## src/rtl/expr_tx_pkg.sv

```systemverilog
// expr_tx_pkg: types, operator codes and ASCII constants shared across the
// expression transmitter.
//   state_t      : transmitter FSM states
//   OP_*         : 2-bit operator codes as seen on the ops input
//   ASCII_*      : character codes put on the output bus
//   op_to_ascii  : operator code -> ASCII operator character
//   digit_ascii  : BCD digit -> ASCII digit character
package expr_tx_pkg;

  typedef enum logic [1:0] {
    IDLE     = 2'd0,
    SEND_DIG = 2'd1,
    SEND_OP  = 2'd2
  } state_t;

  localparam logic [1:0] OP_ADD = 2'b00;
  localparam logic [1:0] OP_SUB = 2'b01;
  localparam logic [1:0] OP_MUL = 2'b10;
  localparam logic [1:0] OP_DIV = 2'b11;

  localparam logic [7:0] ASCII_PLUS  = 8'h2B;
  localparam logic [7:0] ASCII_MINUS = 8'h2D;
  localparam logic [7:0] ASCII_STAR  = 8'h2A;
  localparam logic [7:0] ASCII_SLASH = 8'h2F;
  localparam logic [7:0] ASCII_ZERO  = 8'h30;

  function automatic logic [7:0] op_to_ascii(input logic [1:0] op);
    case (op)
      OP_ADD:  op_to_ascii = ASCII_PLUS;
      OP_SUB:  op_to_ascii = ASCII_MINUS;
      OP_MUL:  op_to_ascii = ASCII_STAR;
      OP_DIV:  op_to_ascii = ASCII_SLASH;
      default: op_to_ascii = ASCII_PLUS;
    endcase
  endfunction

  function automatic logic [7:0] digit_ascii(input logic [3:0] d);
    digit_ascii = ASCII_ZERO + {4'h0, d};
  endfunction

endpackage

```

## src/rtl/expr_tx_validate.sv

```systemverilog
// expr_tx_validate: combinational acceptance check for a load request.
//   count  : number of operands requested
//   digits : packed BCD operands, operand i at [4i+3:4i]
//   ok     : 1 when count is within 1..MAX_OPERANDS and every operand below
//            count is a decimal digit; operands beyond count are don't-care
module expr_tx_validate #(
  parameter int MAX_OPERANDS = 8
) (
  input  logic [3:0]                count,
  input  logic [4*MAX_OPERANDS-1:0] digits,
  output logic                      ok
);

  always_comb begin
    ok = (count != 4'd0) && (int'(count) <= MAX_OPERANDS);
    for (int i = 0; i < MAX_OPERANDS; i++) begin
      if ((i < int'(count)) && (digits[4*i +: 4] > 4'd9)) ok = 1'b0;
    end
  end

endmodule

```

## src/rtl/expr_tx.sv

```systemverilog
// expr_tx: serialises a snapshot of operands and operators as the ASCII
// expression digit, op, digit, ..., digit over a valid/ready byte stream.
//   clk, clr   : clock (rising edge), asynchronous active-high reset
//   start      : load request, honoured only while idle
//   count      : number of operands N (1..MAX_OPERANDS)
//   digits     : packed BCD operands, operand i at [4i+3:4i]
//   ops        : packed operators, operator i at [2i+1:2i], between operand
//                i and operand i+1
//   out_char   : registered ASCII character
//   out_valid  : registered, out_char is meaningful
//   out_ready  : sink accepts out_char this cycle
//   busy       : a stream is in progress
//   done       : one-cycle pulse after the last digit is taken
//   err        : one-cycle pulse after a rejected load request
module expr_tx
  import expr_tx_pkg::*;
#(
  parameter int MAX_OPERANDS = 8
) (
  input  logic                          clk,
  input  logic                          clr,
  input  logic                          start,
  input  logic [3:0]                    count,
  input  logic [4*MAX_OPERANDS-1:0]     digits,
  input  logic [2*(MAX_OPERANDS-1)-1:0] ops,
  output logic [7:0]                    out_char,
  output logic                          out_valid,
  input  logic                          out_ready,
  output logic                          busy,
  output logic                          done,
  output logic                          err
);

  state_t state, state_nx;

  // Snapshot shift registers: the current operand/operator always sits in
  // the low bits, so no explicit index is needed.
  logic [4*MAX_OPERANDS-1:0]     dig_sr;
  logic [2*(MAX_OPERANDS-1)-1:0] op_sr;
  logic [4:0]                    rem, rem_nx;

  logic       ok, xfer, last;
  logic       ld, shift_dig, shift_op;
  logic [7:0] char_nx;
  logic       valid_nx, done_nx, err_nx;

  expr_tx_validate #(.MAX_OPERANDS(MAX_OPERANDS)) u_validate (
    .count  (count),
    .digits (digits),
    .ok     (ok)
  );

  assign xfer = out_valid && out_ready;
  assign last = (rem == 5'd1);
  assign busy = (state != IDLE);

  always_ff @(posedge clk or posedge clr) begin
    if (clr) state <= IDLE;
    else     state <= state_nx;
  end

  always_comb begin
    state_nx = state;
    case (state)
      IDLE:     if (start && ok) state_nx = SEND_DIG;
      SEND_DIG: if (xfer)        state_nx = last ? IDLE : SEND_OP;
      SEND_OP:  if (xfer)        state_nx = SEND_DIG;
      default:                   state_nx = IDLE;
    endcase
  end

  // Outputs are computed one cycle ahead and registered below, so out_char
  // and out_valid come straight from flops and hold during stalls.
  always_comb begin
    char_nx   = out_char;
    valid_nx  = out_valid;
    done_nx   = 1'b0;
    err_nx    = 1'b0;
    ld        = 1'b0;
    shift_dig = 1'b0;
    shift_op  = 1'b0;
    rem_nx    = rem;
    case (state)
      IDLE: begin
        if (start) begin
          if (ok) begin
            ld       = 1'b1;
            valid_nx = 1'b1;
            char_nx  = digit_ascii(digits[3:0]);
            rem_nx   = {1'b0, count};
          end else begin
            err_nx = 1'b1;
          end
        end
      end
      SEND_DIG: begin
        if (xfer) begin
          if (last) begin
            valid_nx = 1'b0;
            char_nx  = 8'h00;
            done_nx  = 1'b1;
            rem_nx   = 5'd0;
          end else begin
            char_nx   = op_to_ascii(op_sr[1:0]);
            shift_dig = 1'b1;
            rem_nx    = rem - 5'd1;
          end
        end
      end
      SEND_OP: begin
        if (xfer) begin
          // dig_sr was already shifted when the previous digit left.
          char_nx  = digit_ascii(dig_sr[3:0]);
          shift_op = 1'b1;
        end
      end
      default: begin
        valid_nx = 1'b0;
        char_nx  = 8'h00;
      end
    endcase
  end

  always_ff @(posedge clk or posedge clr) begin
    if (clr) begin
      out_char  <= 8'h00;
      out_valid <= 1'b0;
      done      <= 1'b0;
      err       <= 1'b0;
      rem       <= 5'd0;
    end else begin
      out_char  <= char_nx;
      out_valid <= valid_nx;
      done      <= done_nx;
      err       <= err_nx;
      rem       <= rem_nx;
    end
  end

  always_ff @(posedge clk) begin
    if (ld) begin
      dig_sr <= digits;
      op_sr  <= ops;
    end else begin
      if (shift_dig) dig_sr <= dig_sr >> 4;
      if (shift_op)  op_sr  <= op_sr >> 2;
    end
  end

endmodule

```

## config.mk

```make
export PLATFORM = asap7
export DESIGN_NAME = expr_tx
export DESIGN_NICKNAME = d
export VERILOG_FILES = /design/src/rtl/expr_tx_pkg.sv /design/src/rtl/expr_tx_validate.sv /design/src/rtl/expr_tx.sv
export SDC_FILE = /design/constraint.sdc
export NUM_CORES = 1
export LEC_CHECK = 0
export ABC_AREA = 1
export BUFFER_PORTS_ARGS = -buffer_cell BUFx4_ASAP7_75t_R
export CAP_MARGIN = 20
export CORE_MARGIN = 1.2
export CORE_UTILIZATION = 58
export CORNER = BC
export CTS_BUF_LIST = BUFx4_ASAP7_75t_R BUFx8_ASAP7_75t_R BUFx16f_ASAP7_75t_R
export CTS_CLUSTER_DIAMETER = 10
export DETAILED_ROUTE_END_ITERATION = 8
export PLACE_DENSITY = 0.87
export RECOVER_POWER = 100
export REMOVE_ABC_BUFFERS = 1
export SYNTH_ARGS = -nofsm -noshare
export SYNTH_HDL_FRONTEND = slang
export SYNTH_HIERARCHICAL = 1
export SYNTH_MINIMUM_KEEP_SIZE = 0
export SYNTH_SLANG_ARGS = --single-unit
```

## constraint.sdc

```tcl
# times in ps, capacitances in fF
create_clock -name clk -period 506 [get_ports clk]
set_input_delay 101.2 -clock clk [delete_from_list [all_inputs] [get_ports clk]]
set_output_delay 101.2 -clock clk [all_outputs]
set_load 2 [all_outputs]
```

# ---- Word-level counts from Yosys, hierarchy flattened
# Index checks and enable logic that the tools add are counted.
dict set report word_totals {
  elab_cells 111
  ff_bits 64
  out_inout_bits 12
  in_bits 54
}
dict set report op_classes {
  n_mux 48
  n_eq_ne 12
  reduce_logical 22
  n_addsub 3
  bitwise 1
  n_lt_le_gt_ge 17
}
# cell n
set ops {}
lappend ops {{$mux W32} 2}
lappend ops {{$mux W8} 5}
lappend ops {{$gt A4 B4 Y1 const B} 8}
lappend ops {{$pmux W8 S4} 1}
lappend ops {{$mux W14} 2}
lappend ops {{$mux W1} 26}
lappend ops {{$pmux W8 S3} 1}
lappend ops {{$mux W5} 4}
lappend ops {{$lt A3 B4 Y1 const A} 4}
lappend ops {{$add A6 B4 Y7 const A} 2}
lappend ops {{$ne A2 B2 Y1 const B} 6}
lappend ops {{$logic_and A1 B1 Y1} 11}
lappend ops {{$pmux W5 S2} 1}
lappend ops {{$lt A1 B4 Y1 const A} 2}
lappend ops {{$lt A2 B4 Y1 const A} 2}
lappend ops {{$mux W2} 4}
lappend ops {{$reduce_and A4 Y1} 2}
lappend ops {{$reduce_bool A2 Y1} 4}
lappend ops {{$eq A2 B2 Y1 const B} 3}
lappend ops {{$pmux W2 S3} 1}
lappend ops {{$eq A5 B1 Y1 const B} 1}
lappend ops {{$reduce_and A5 Y1} 1}
lappend ops {{$sub A5 B1 Y5 const B} 1}
lappend ops {{$eq A2 B1 Y1 const B} 2}
lappend ops {{6 further kinds} 7}

# ---- Depth between registers and ports, before layout
# Gate-level depths: netlist of run 1.
dict set report depth {
  word_depth 14
  ltp_mapped 13
  depth_no_buf 13
}

# ---- Cells and area by module
# Netlist of run 1, hierarchy kept.
# mod area_each_um2 cells_per_inst seq_area_each_um2 instances
set by_module_without_submodules {}
lappend by_module_without_submodules {expr_tx 49.251 398 19.100 1}
lappend by_module_without_submodules {expr_tx_validate 3.324 31 0.000 1}

# ---- Least setup slack after synthesis of run 1
# No wires, ideal clock.
dict set report synth_timing {
  path_type {in2reg}
  from {in count[1]}
  to {reg dig_sr[22]}
  stages 12
  setup_ps 8.1
  t_arrival_ps 299.1
  t_required_ps 497.9
  setup_slack_ps 198.8
  n_path_buf 1
  path_cell_list {NOR2x1 AND2x4 NOR2x2 NAND3x1 NOR2x2 NAND2x1 NOR2x2 INVx4 OAI21x1 BUFx6f NAND2x2 NAND2x1}
}
dict set report synth_via {
  elab_chain_cells 14
  word_cells_on_any_way 32
  cone_classes {order compare (9); mux (12); reduce/logical (11)}
}
# item line
set synth_rtl {}
lappend synth_rtl {{from (decl)} expr_tx.sv:23} ;# input logic [3:0] count,
lappend synth_rtl {{$le A4 B4 Y1, or another cell as far along} expr_tx_validate.sv:15} ;# ok = (count != 4'd0) && (int'(count) <= MAX_OPERANDS);
lappend synth_rtl {{$logic_and A1 B1 Y1, on equally long branches} {expr_tx_validate.sv:15, expr_tx_validate.sv:17}}
lappend synth_rtl {{$mux W1 (7 in a row)} expr_tx_validate.sv:17} ;# if ((i < int'(count)) && (digits[4*i +: 4] > 4'd9)) ok = 1'b0;
lappend synth_rtl {{$mux W1 (*)} expr_tx_validate.sv:17}
lappend synth_rtl {{named net ok} expr_tx.sv:42} ;# logic ok, xfer, last;
lappend synth_rtl {{$mux W1 (*)} expr_tx.sv:86} ;# if (ok) begin
lappend synth_rtl {{$mux W1 (*)} expr_tx.sv:85} ;# if (start) begin
lappend synth_rtl {{$mux W1 (*)} expr_tx.sv:83} ;# case (state)
lappend synth_rtl {{$mux W32 or $reduce_bool A2 Y1 (tied branches)} --}
lappend synth_rtl {{to (signal assigned)} expr_tx.sv:142} ;# dig_sr <= digits;
lappend synth_rtl {{to (signal assigned)} expr_tx.sv:145} ;# if (shift_dig) dig_sr <= dig_sr >> 4;
lappend synth_rtl {{to (decl)} expr_tx.sv:38} ;# logic [4*MAX_OPERANDS-1:0] dig_sr;
# Mark *: on every way through the listed nets, which the timed path passes. The rest lies on a longest branch.
# A chain may end at the register's enable or synchronous reset.

# ---- Worst setup path in the final report of run 1
dict set report layout_timing {
  from {in count[2]}
  to {reg op_sr[5]}
}
dict set report layout_via {
  elab_chain_cells 14
  word_cells_on_any_way 32
  cone_classes {order compare (9); mux (12); reduce/logical (11)}
}
# item line
set layout_rtl {}
lappend layout_rtl {{$le A4 B4 Y1, or another cell as far along} expr_tx_validate.sv:15}
lappend layout_rtl {{$logic_and A1 B1 Y1, on equally long branches} {expr_tx_validate.sv:15, expr_tx_validate.sv:17}}
lappend layout_rtl {{$mux W1 (7 in a row)} expr_tx_validate.sv:17}
lappend layout_rtl {{$mux W1 (*)} expr_tx_validate.sv:17}
lappend layout_rtl {{named net ok} expr_tx.sv:42}
lappend layout_rtl {{$mux W1 (*)} expr_tx.sv:86}
lappend layout_rtl {{$mux W1 (*)} expr_tx.sv:85}
lappend layout_rtl {{$mux W1 (*)} expr_tx.sv:83}
lappend layout_rtl {{$mux W14 or $reduce_bool A2 Y1 (tied branches)} --}
lappend layout_rtl {{to (signal assigned)} expr_tx.sv:143} ;# op_sr <= ops;
lappend layout_rtl {{to (signal assigned)} expr_tx.sv:146} ;# if (shift_op) op_sr <= op_sr >> 2;
lappend layout_rtl {{to (decl)} expr_tx.sv:39} ;# logic [2*(MAX_OPERANDS-1)-1:0] op_sr;
# Marked as above.

==> metrics.txt, run 1 <==
largest net degree at the start of global routing=27; CP required=538 ps; clk buf depth=2; Slowest-stage cell, CP=NOR2x1; CTS hold repair buffers=0; PD cells=14410 nW/um^2; vias in the first global route=3621; Clock transition at path regs=15 ps; WL M2=356 um; setup ws final=97.79 ps; insertion delay to the later sink of the worst-skew pair=46 ps; crit-path cells=BUFx4 > INVx1 > NOR2x2 > AOI21x1 > NOR2x1 > AOI21x1 > NOR2x2 > NAND2x1 > NOR2x1 > INVx4 > NAND2x1 > INVx2 > NAND2x1 > OAI21x1; remaining design rule violation count=0; unrepaired setup endpoints after global routing=no; TritonCTS Buffers=9; Max Freq=2450 MHz; synthesized area=52.58 um^2; die area=142.1 um^2; grt total ovfl=0; final net count=558; crit end category=flip-flop; final clock skew=3.414 ps; Syn Inst Count=429; min cycle time layout=408.2 ps; syn avg cell area=0.1226 um^2; synth warn=33; Tightest Hold Check Type=flip-flop to flip-flop; dpl hpwl=751.7 um; core area=86.75 um^2; maximum vdd drop=0.003907 V; Starting Density=0.6060; Final period util=0.8067; global-route wire length before repair=1567 um; cts repair resizes=0; max-cap violation count=0; Die Span X=11.92 um; setup TNS=0 ps; Slew headroom=0.6018; Hold Vio Cnt, Final=0; fin util=0.7096; CP Launch Type=input port; fraction of layout cells with a size suffix above 1=0.2554; vias per cell=6.106; top fanout value on the critical path=26; n_diodes=0; gpl congestion=0.5820; Crit Path Class=input port to flip-flop; fill count=490; TritonCTS clock tree=done; commonest non-fill, non-tap cell in the layout=NAND2x1; worst endpoint data arrival time=440 ps; post-synth cell types=29; max incr delay on CP=59 ps; io pins=66; M3 routed WL=456 um; Pins Over Slew Limit=0; GRT Total Usage=0.08608; ANT nets after route=0; sequential area share after synthesis=0.3633; vias=3523; CTS H-Tree Depth=3; WL per Instance=1.617 um; CTS Root Cell=BUFx4; M4 Wirelength=78 um; die height=11.92 um; #FFs+latches synth=61; Post-CTS Setup Bufs=0; total leakage power=36.17 nW; Starting DRT DRC Count=68; Setup-failing EPs final=0; First-pass DRT Iterations=4; IO buf count=63; status=finished clean; clk sinks=61; setup slack at placement=116.1 ps; most frequent CP cell=NAND2x1; worst-margin pin slew=127.4 ps; Row Count=34; commonest cells after routing, fill and taps aside=96 x NAND2x1, 73 x BUFx4, 65 x INVx1, 46 x DFFHQNx1, 42 x OAI21x1; routed wire length=933 um; area grow syn2layout=17.08%
==> worst max-delay path: cells and delay by family <==
kind,cells,cell delay [ps]
compound gates,3,31
buf+inv,4,120
simple gates,7,175
==> layer usage <==
layer / global-route usage / part of all wire / up-vias
M4: 0.02590 / 0.084 / 44
M5: 0.03001 / 0.045 / 0
M2: 0.1883 / 0.38 / 1846
M7: 0 / 0 / -
M1: - / - / 1462
M3: 0.1746 / 0.49 / 171
M6: 0 / 0 / 0
==> report_power, final <==
group / switching [mW] / internal, mW / leakage [nW]
Combinational: 0.219 / 0.165 / 26.4
Clock: 0.0678 / 0.0515 / 0.989
Sequential: 0.0578 / 0.326 / 8.81
==> final cells by class <==
type / instances / area (um^2) / share of cell area
multi-input cells: 282 / 28.69 / 0.4661
clock inverters: 6 / 0.3791 / 0.006158
inverters: 67 / 2.989 / 0.04856
clock buffers: 10 / 1.021 / 0.01658
flip-flops and latches: 61 / 19.10 / 0.3103
repair buffers: 66 / 6.648 / 0.1080
well taps: 68 / 1.983 / 0.03221
tie cells: 17 / 0.7436 / 0.01208
==> cells in the mapped netlist <==
master / number / area [um^2]
AND2x2: 15 / 1.312
AND2x4: 1 / 0.1458
AND3x1: 1 / 0.08748
AO21x1: 16 / 1.400
AO22x1: 1 / 0.1312
AOI21x1: 27 / 3.149
BUFx2: 12 / 0.8748
BUFx3: 2 / 0.1750
BUFx6f: 3 / 0.4374
DFFASRHQNx1: 15 / 5.686
DFFHQNx1: 46 / 13.41
INVx1: 63 / 2.756
INVx2: 2 / 0.1166
INVx3: 1 / 0.07290
INVx4: 1 / 0.08748
NAND2x1: 94 / 8.223
NAND2x2: 9 / 1.312
NAND3x1: 3 / 0.4811
NOR2x1: 36 / 3.149
NOR2x2: 5 / 0.7290
NOR3x1: 1 / 0.1604
OA21x2: 9 / 0.9185
OAI21x1: 42 / 4.899
OAI22x1: 12 / 1.750
OR2x2: 8 / 0.6998
TIEHIx1: 1 / 0.04374
TIELOx1: 1 / 0.04374
XNOR2x2: 1 / 0.1604
XOR2x2: 1 / 0.1604
==> through the flow <==
| step | hold slack [ps] | instances | cell area (um^2) | total power [mW] |
|---|---|---|---|---|
| floorplan | 34.87 | 427 | 51.74 | 0.7084 |
| global placement | 35.94 | 561 | 60.42 | 0.7706 |
| detailed placement | 37.11 | 561 | 60.42 | 0.7780 |
| CTS | 37.37 | 577 | 61.82 | 0.8940 |
| global route | 37.95 | 577 | 61.56 | 0.9196 |
| finish | 36.68 | 577 | 61.56 | 0.8872 |
==> sequential cells by signal (all words and copies together) (netlist names) <==
| register | cells |
|---|---|
| dig_sr | 32 |
| state | 1 |
| out_valid | 1 |
| rem | 5 |
| out_char | 6 |
| done | 1 |
| err | 1 |
| op_sr | 14 |
==> cells by family (layout without fill, tap and decap cells) <==
kind of cell / Yosys count / in the layout / share of synthesized area
compound gates: 107 / 107 / 0.2329
xor+xnor: 2 / 2 / 0.006101
other cells: 2 / 17 / 0.001664
flops: 61 / 61 / 0.3633
buf+inv: 84 / 149 / 0.08597
simple gates: 173 / 173 / 0.3100
==> worst paths after layout <==
kind,slack (ps),cells after the start,to,startpoint
setup / recovery,98,14,op_sr[5],count[2]
hold / removal,37,1,op_sr[3],op_sr[3]
setup reg to reg,150,7,op_sr[5],state[1]
hold reg to reg,37,1,op_sr[3],op_sr[3]
max in group asynchronous,408,2,state[1],clr
min in group asynchronous,80,2,out_char[5],clr
(Power assumes the default switching activity.)
==> run 2, diff against run 1 <==
CORE_UTILIZATION = 57   (was 58)
PLACE_DENSITY = 0.85   (was 0.87)
clock period = 390 ps   (was 506 ps; I/O delays follow)
==> metrics.txt, run 2 (synthesized netlist as in run 1, its figures left out) <==
ANT nets after route=0; Hold Vio Cnt, Final=0; fraction of layout cells with a size suffix above 1=0.2554; crit-path cells=BUFx4 > INVx1 > NOR2x1 > AOI21x1 > NOR2x1 > AOI21x1 > NOR2x2 > NAND2x1 > NOR2x2 > INVx4 > NAND2x1 > INVx2 > NAND2x1 > OAI21x1; cts repair resizes=0; Post-CTS Setup Bufs=0; Fin Hold WS=36.62 ps; n_diodes=0; routed wire length=937 um; clk buf depth=2; PD cells=19330 nW/um^2; WL per Instance=1.618 um; most frequent CP cell=NAND2x1; Clock transition at path regs=16 ps; grt total ovfl=0; Starting Density=0.5821; Crit Path Class=input port to flip-flop; vias=3545; CP required=423 ps; final net count=558; final clock skew=2.600 ps; top fanout value on the critical path=26; die height=12.00 um; max incr delay on CP=45 ps; Cells after DPL=563; vias per cell=6.123; core area=90.32 um^2; Max Freq=3115 MHz; Row Count=35; maximum vdd drop=0.004943 V; dpl hpwl=727.5 um; setup ws final=68.94 ps; Tot Pwr=1.204 mW; CP Launch Type=input port; vias in the first global route=3636; Final period util=0.8232; die area=144.1 um^2; Setup-failing EPs final=0; unrepaired setup endpoints after global routing=no; worst-margin pin slew=112.2 ps; IO buf count=63; Tightest Hold Check Type=flip-flop to flip-flop; delay-heaviest family, CP=simple AND/OR/NAND/NOR gates; TritonCTS clock tree=done; insertion delay to the later sink of the worst-skew pair=46 ps; Slew headroom=0.6495; io pins=66; Multi-input gate area=28.69 um^2; Top reg by flops=dig_sr; gpl congestion=0.5387; TritonCTS Buffers=9; fill count=487; commonest non-fill, non-tap cell in the layout=NAND2x1; GRT Total Usage=0.08263; CTS H-Tree Depth=3; area grow syn2layout=18.47%; max-cap violation count=0; total leakage power=36.92 nW; clk sinks=61; Slowest-stage cell, CP=NAND2x1; CTS hold repair buffers=0; worst endpoint data arrival time=354 ps; remaining design rule violation count=0; status=finished clean; commonest cells after routing, fill and taps aside=96 x NAND2x1, 73 x BUFx4, 65 x INVx1, 46 x DFFHQNx1, 42 x OAI21x1; crit end category=flip-flop; worst path bufs/invs=4; Reg area=19.10 um^2; min cycle time layout=321.1 ps; First-pass DRT Iterations=4; Die Span X=12.00 um; setup slack at placement=50.45 ps; Largest regs=dig_sr (32), op_sr (14), out_char (6); Starting DRT DRC Count=82; max reg flops=32; Pins Over Slew Limit=0; largest net degree at the start of global routing=45; CTS Root Cell=BUFx4; global-route wire length before repair=1588 um; Final Non-Filler Cells=579
[run 2: path summary, 6_finish.rpt]
| kind | start | to | slack (ps) | cells past startpoint |
|---|---|---|---|---|
| setup / recovery | count[2] | op_sr[5] | 69 | 14 |
| hold / removal | op_sr[3] | op_sr[3] | 37 | 1 |
| hold reg to reg | op_sr[3] | op_sr[3] | 37 | 1 |
| min in group asynchronous | clr | rem[4] | 56 | 2 |
| max in group asynchronous | clr | out_char[2] | 317 | 2 |
| setup reg to reg | state[1] | op_sr[5] | 106 | 7 |
[run 2: report_power, final]
part | internal, mW | switching [mW] | total (mW) | leakage (nW)
logic | 0.214 | 0.285 | 0.498 | 26.5
clock network | 0.120 | 0.0880 | 0.208 | 1.63
registers | 0.423 | 0.0742 | 0.497 | 8.81
[run 2: layout make-up]
cell class | instances | share of cell area
clock buffer | 14 | 0.02996
tap | 70 | 0.03277
tie | 17 | 0.01194
multi-input combinational | 282 | 0.4607
sequential | 61 | 0.3066
timing repair buffer | 66 | 0.1079
inverter | 67 | 0.04799
clock inverter | 2 | 0.002107
[run 2: routing by layer]
layer / track usage / routed length, um / vias up
M7: 0 / 0 / -
M6: 0 / 0 / 0
M5: 0.03847 / 55 / 0
M4: 0.02271 / 67 / 51
M3: 0.1678 / 459 / 159
M2: 0.1742 / 355 / 1873
M1: - / - / 1462
[run 2: stage by stage]
| step | cell area [um^2] | utilization | TNS, ps |
|---|---|---|---|
| after floorplan | 51.74 | - | -79.23 |
| after global placement | 60.54 | 0.6702 | 0 |
| after detailed placement | 60.54 | 0.6702 | 0 |
| after CTS | 62.53 | 0.6923 | 0 |
| after global routing | 62.29 | 0.6896 | 0 |
| final | 62.29 | 0.6896 | 0 |
==> run 3, diff against run 2 <==
clock period = 320 ps   (was 390 ps; I/O delays follow)
==> metrics.txt, run 3 (synthesized netlist as in run 1, its figures left out) <==
vias per cell=6.039; routed wire length=924 um; GRT Total Usage=0.08245; Tightest Hold Check Type=input port to flip-flop; core area=90.32 um^2; commonest non-fill, non-tap cell in the layout=NAND2x1; CP Launch Type=input port; fraction of layout cells with a size suffix above 1=0.2641; WL per Instance=1.579 um; Max Freq=3687 MHz; M4 Wirelength=89 um; max-cap violation count=0; Cells on Worst Hold Path=2; grt total ovfl=0; insertion delay to the later sink of the worst-skew pair=46 ps; final net count=564; CTS Root Cell=BUFx4; dpl hpwl=750.7 um; M3 routed WL=421 um; Slew headroom=0.6536; min cycle time layout=271.2 ps; maximum vdd drop=0.006804 V; CP required=353 ps; reg2reg start=state[1]; max reg flops=32; hold endpoint=err; fill count=456; reg2reg setup slack=58 ps; unrepaired setup endpoints after global routing=no; Clock transition at path regs=15 ps; worst endpoint data arrival time=304 ps; n_diodes=0; vias=3533; final clock skew=3.371 ps; area grow syn2layout=18.89%; Starting Density=0.5821; crit end category=flip-flop; First-pass DRT Iterations=2; Crit Path Class=input port to flip-flop; IO buf count=63; Largest regs=dig_sr (32), op_sr (14), out_char (6); TritonCTS Buffers=9; WL M2=353 um; PD cells=23220 nW/um^2; clk buf depth=2; io pins=66; Pins Over Slew Limit=0; total leakage power=37.25 nW; die area=144.1 um^2; worst-margin pin slew=110.9 ps; ANT nets after route=0; vias in the first global route=3489; R2R cell count=7; die height=12.00 um; Starting DRT DRC Count=67; Final period util=0.8475; cts repair resizes=0; top fanout value on the critical path=14; Die Span X=12.00 um; status=finished clean; largest net degree at the start of global routing=30; setup TNS=0 ps; clk sinks=61; commonest cells after routing, fill and taps aside=96 x NAND2x1, 74 x BUFx4, 65 x INVx1, 46 x DFFHQNx1, 42 x OAI21x1; Row Count=35; fin util=0.6920; Tot Pwr=1.451 mW; gpl congestion=0.5887; TritonCTS clock tree=done; Hold Startpoint=start; Top reg by flops=dig_sr; Setup-failing EPs final=0; reg2reg end=op_sr[5]; CTS hold repair buffers=0; Hold Vio Cnt, Final=0; Post-CTS Setup Bufs=0; global-route wire length before repair=1575 um; remaining design rule violation count=0; CTS H-Tree Depth=3
==> run 3: cell count changes in the layout (fill, tap and decap cells not counted), sizes merged <==
cell,change
BUF,+5
INV,+1
==> run 3: worst max-delay path by stage <==
stage,from,endpoint,slack (ps),cells after the start
after detailed placement,count[1],dig_sr[18],23,13
after global routing,count[2],op_sr[5],39,14
after CTS,count[1],dig_sr[29],74,12
after floorplan,count[1],dig_sr[17],-66,11
final,count[2],op_sr[5],49,14
after global placement,count[1],dig_sr[20],28,13
==> run 3: metal layers <==
| layer | global-route usage | vias to the layer above | share of wire |
|---|---|---|---|
| M1 | - | 1474 | - |
| M5 | 0.04182 | 0 | 0.065 |
| M2 | 0.1891 | 1805 | 0.38 |
| M3 | 0.1473 | 199 | 0.46 |
| M7 | 0 | - | 0 |
| M6 | 0 | 0 | 0 |
| M4 | 0.02920 | 55 | 0.096 |
==> run 3: worst max-delay path, cell delays in order <==
cell and delay [ps]:
BUFx4 19, INVx1 12, NOR2x1 17, AOI21x1 13, NOR2x1 9, AOI21x1 13
NOR2x2 11, NAND2x1 16, NOR2x2 15, INVx4 21, NAND2x1 36, INVx2 32
NAND2x1 13, OAI21x1 7
==> run 3: power breakdown <==
group | leakage, nW | internal, mW | switching (mW)
logic | 27.0 | 0.261 | 0.346
clock network | 1.45 | 0.128 | 0.110
registers | 8.81 | 0.516 | 0.0912
==> run 3: stage by stage <==
stage	cells	cell area [um^2]	worst slack, ps	hold slack [ps]
2_1_floorplan	427	51.74	-65.51	34.87
3_3_place_gp	569	61.06	27.94	35.96
3_5_place_dp	569	61.06	23.46	36.20
4_1_cts	585	62.88	73.59	34.31
5_1_grt	585	62.50	38.90	32.62
6_report	585	62.50	48.81	34.52
==> run 3: layout make-up <==
| class | count | area (um^2) | share of cell area |
|---|---|---|---|
| Multi-Input combinational cell | 282 | 28.69 | 0.4591 |
| Sequential cell | 61 | 19.10 | 0.3056 |
| Timing Repair Buffer | 72 | 7.115 | 0.1138 |
| Inverter | 67 | 2.989 | 0.04782 |
| Tap cell | 70 | 2.041 | 0.03266 |
| Clock buffer | 13 | 1.618 | 0.02589 |
| Tie cell | 17 | 0.7436 | 0.01190 |
| Clock inverter | 3 | 0.2041 | 0.003266 |
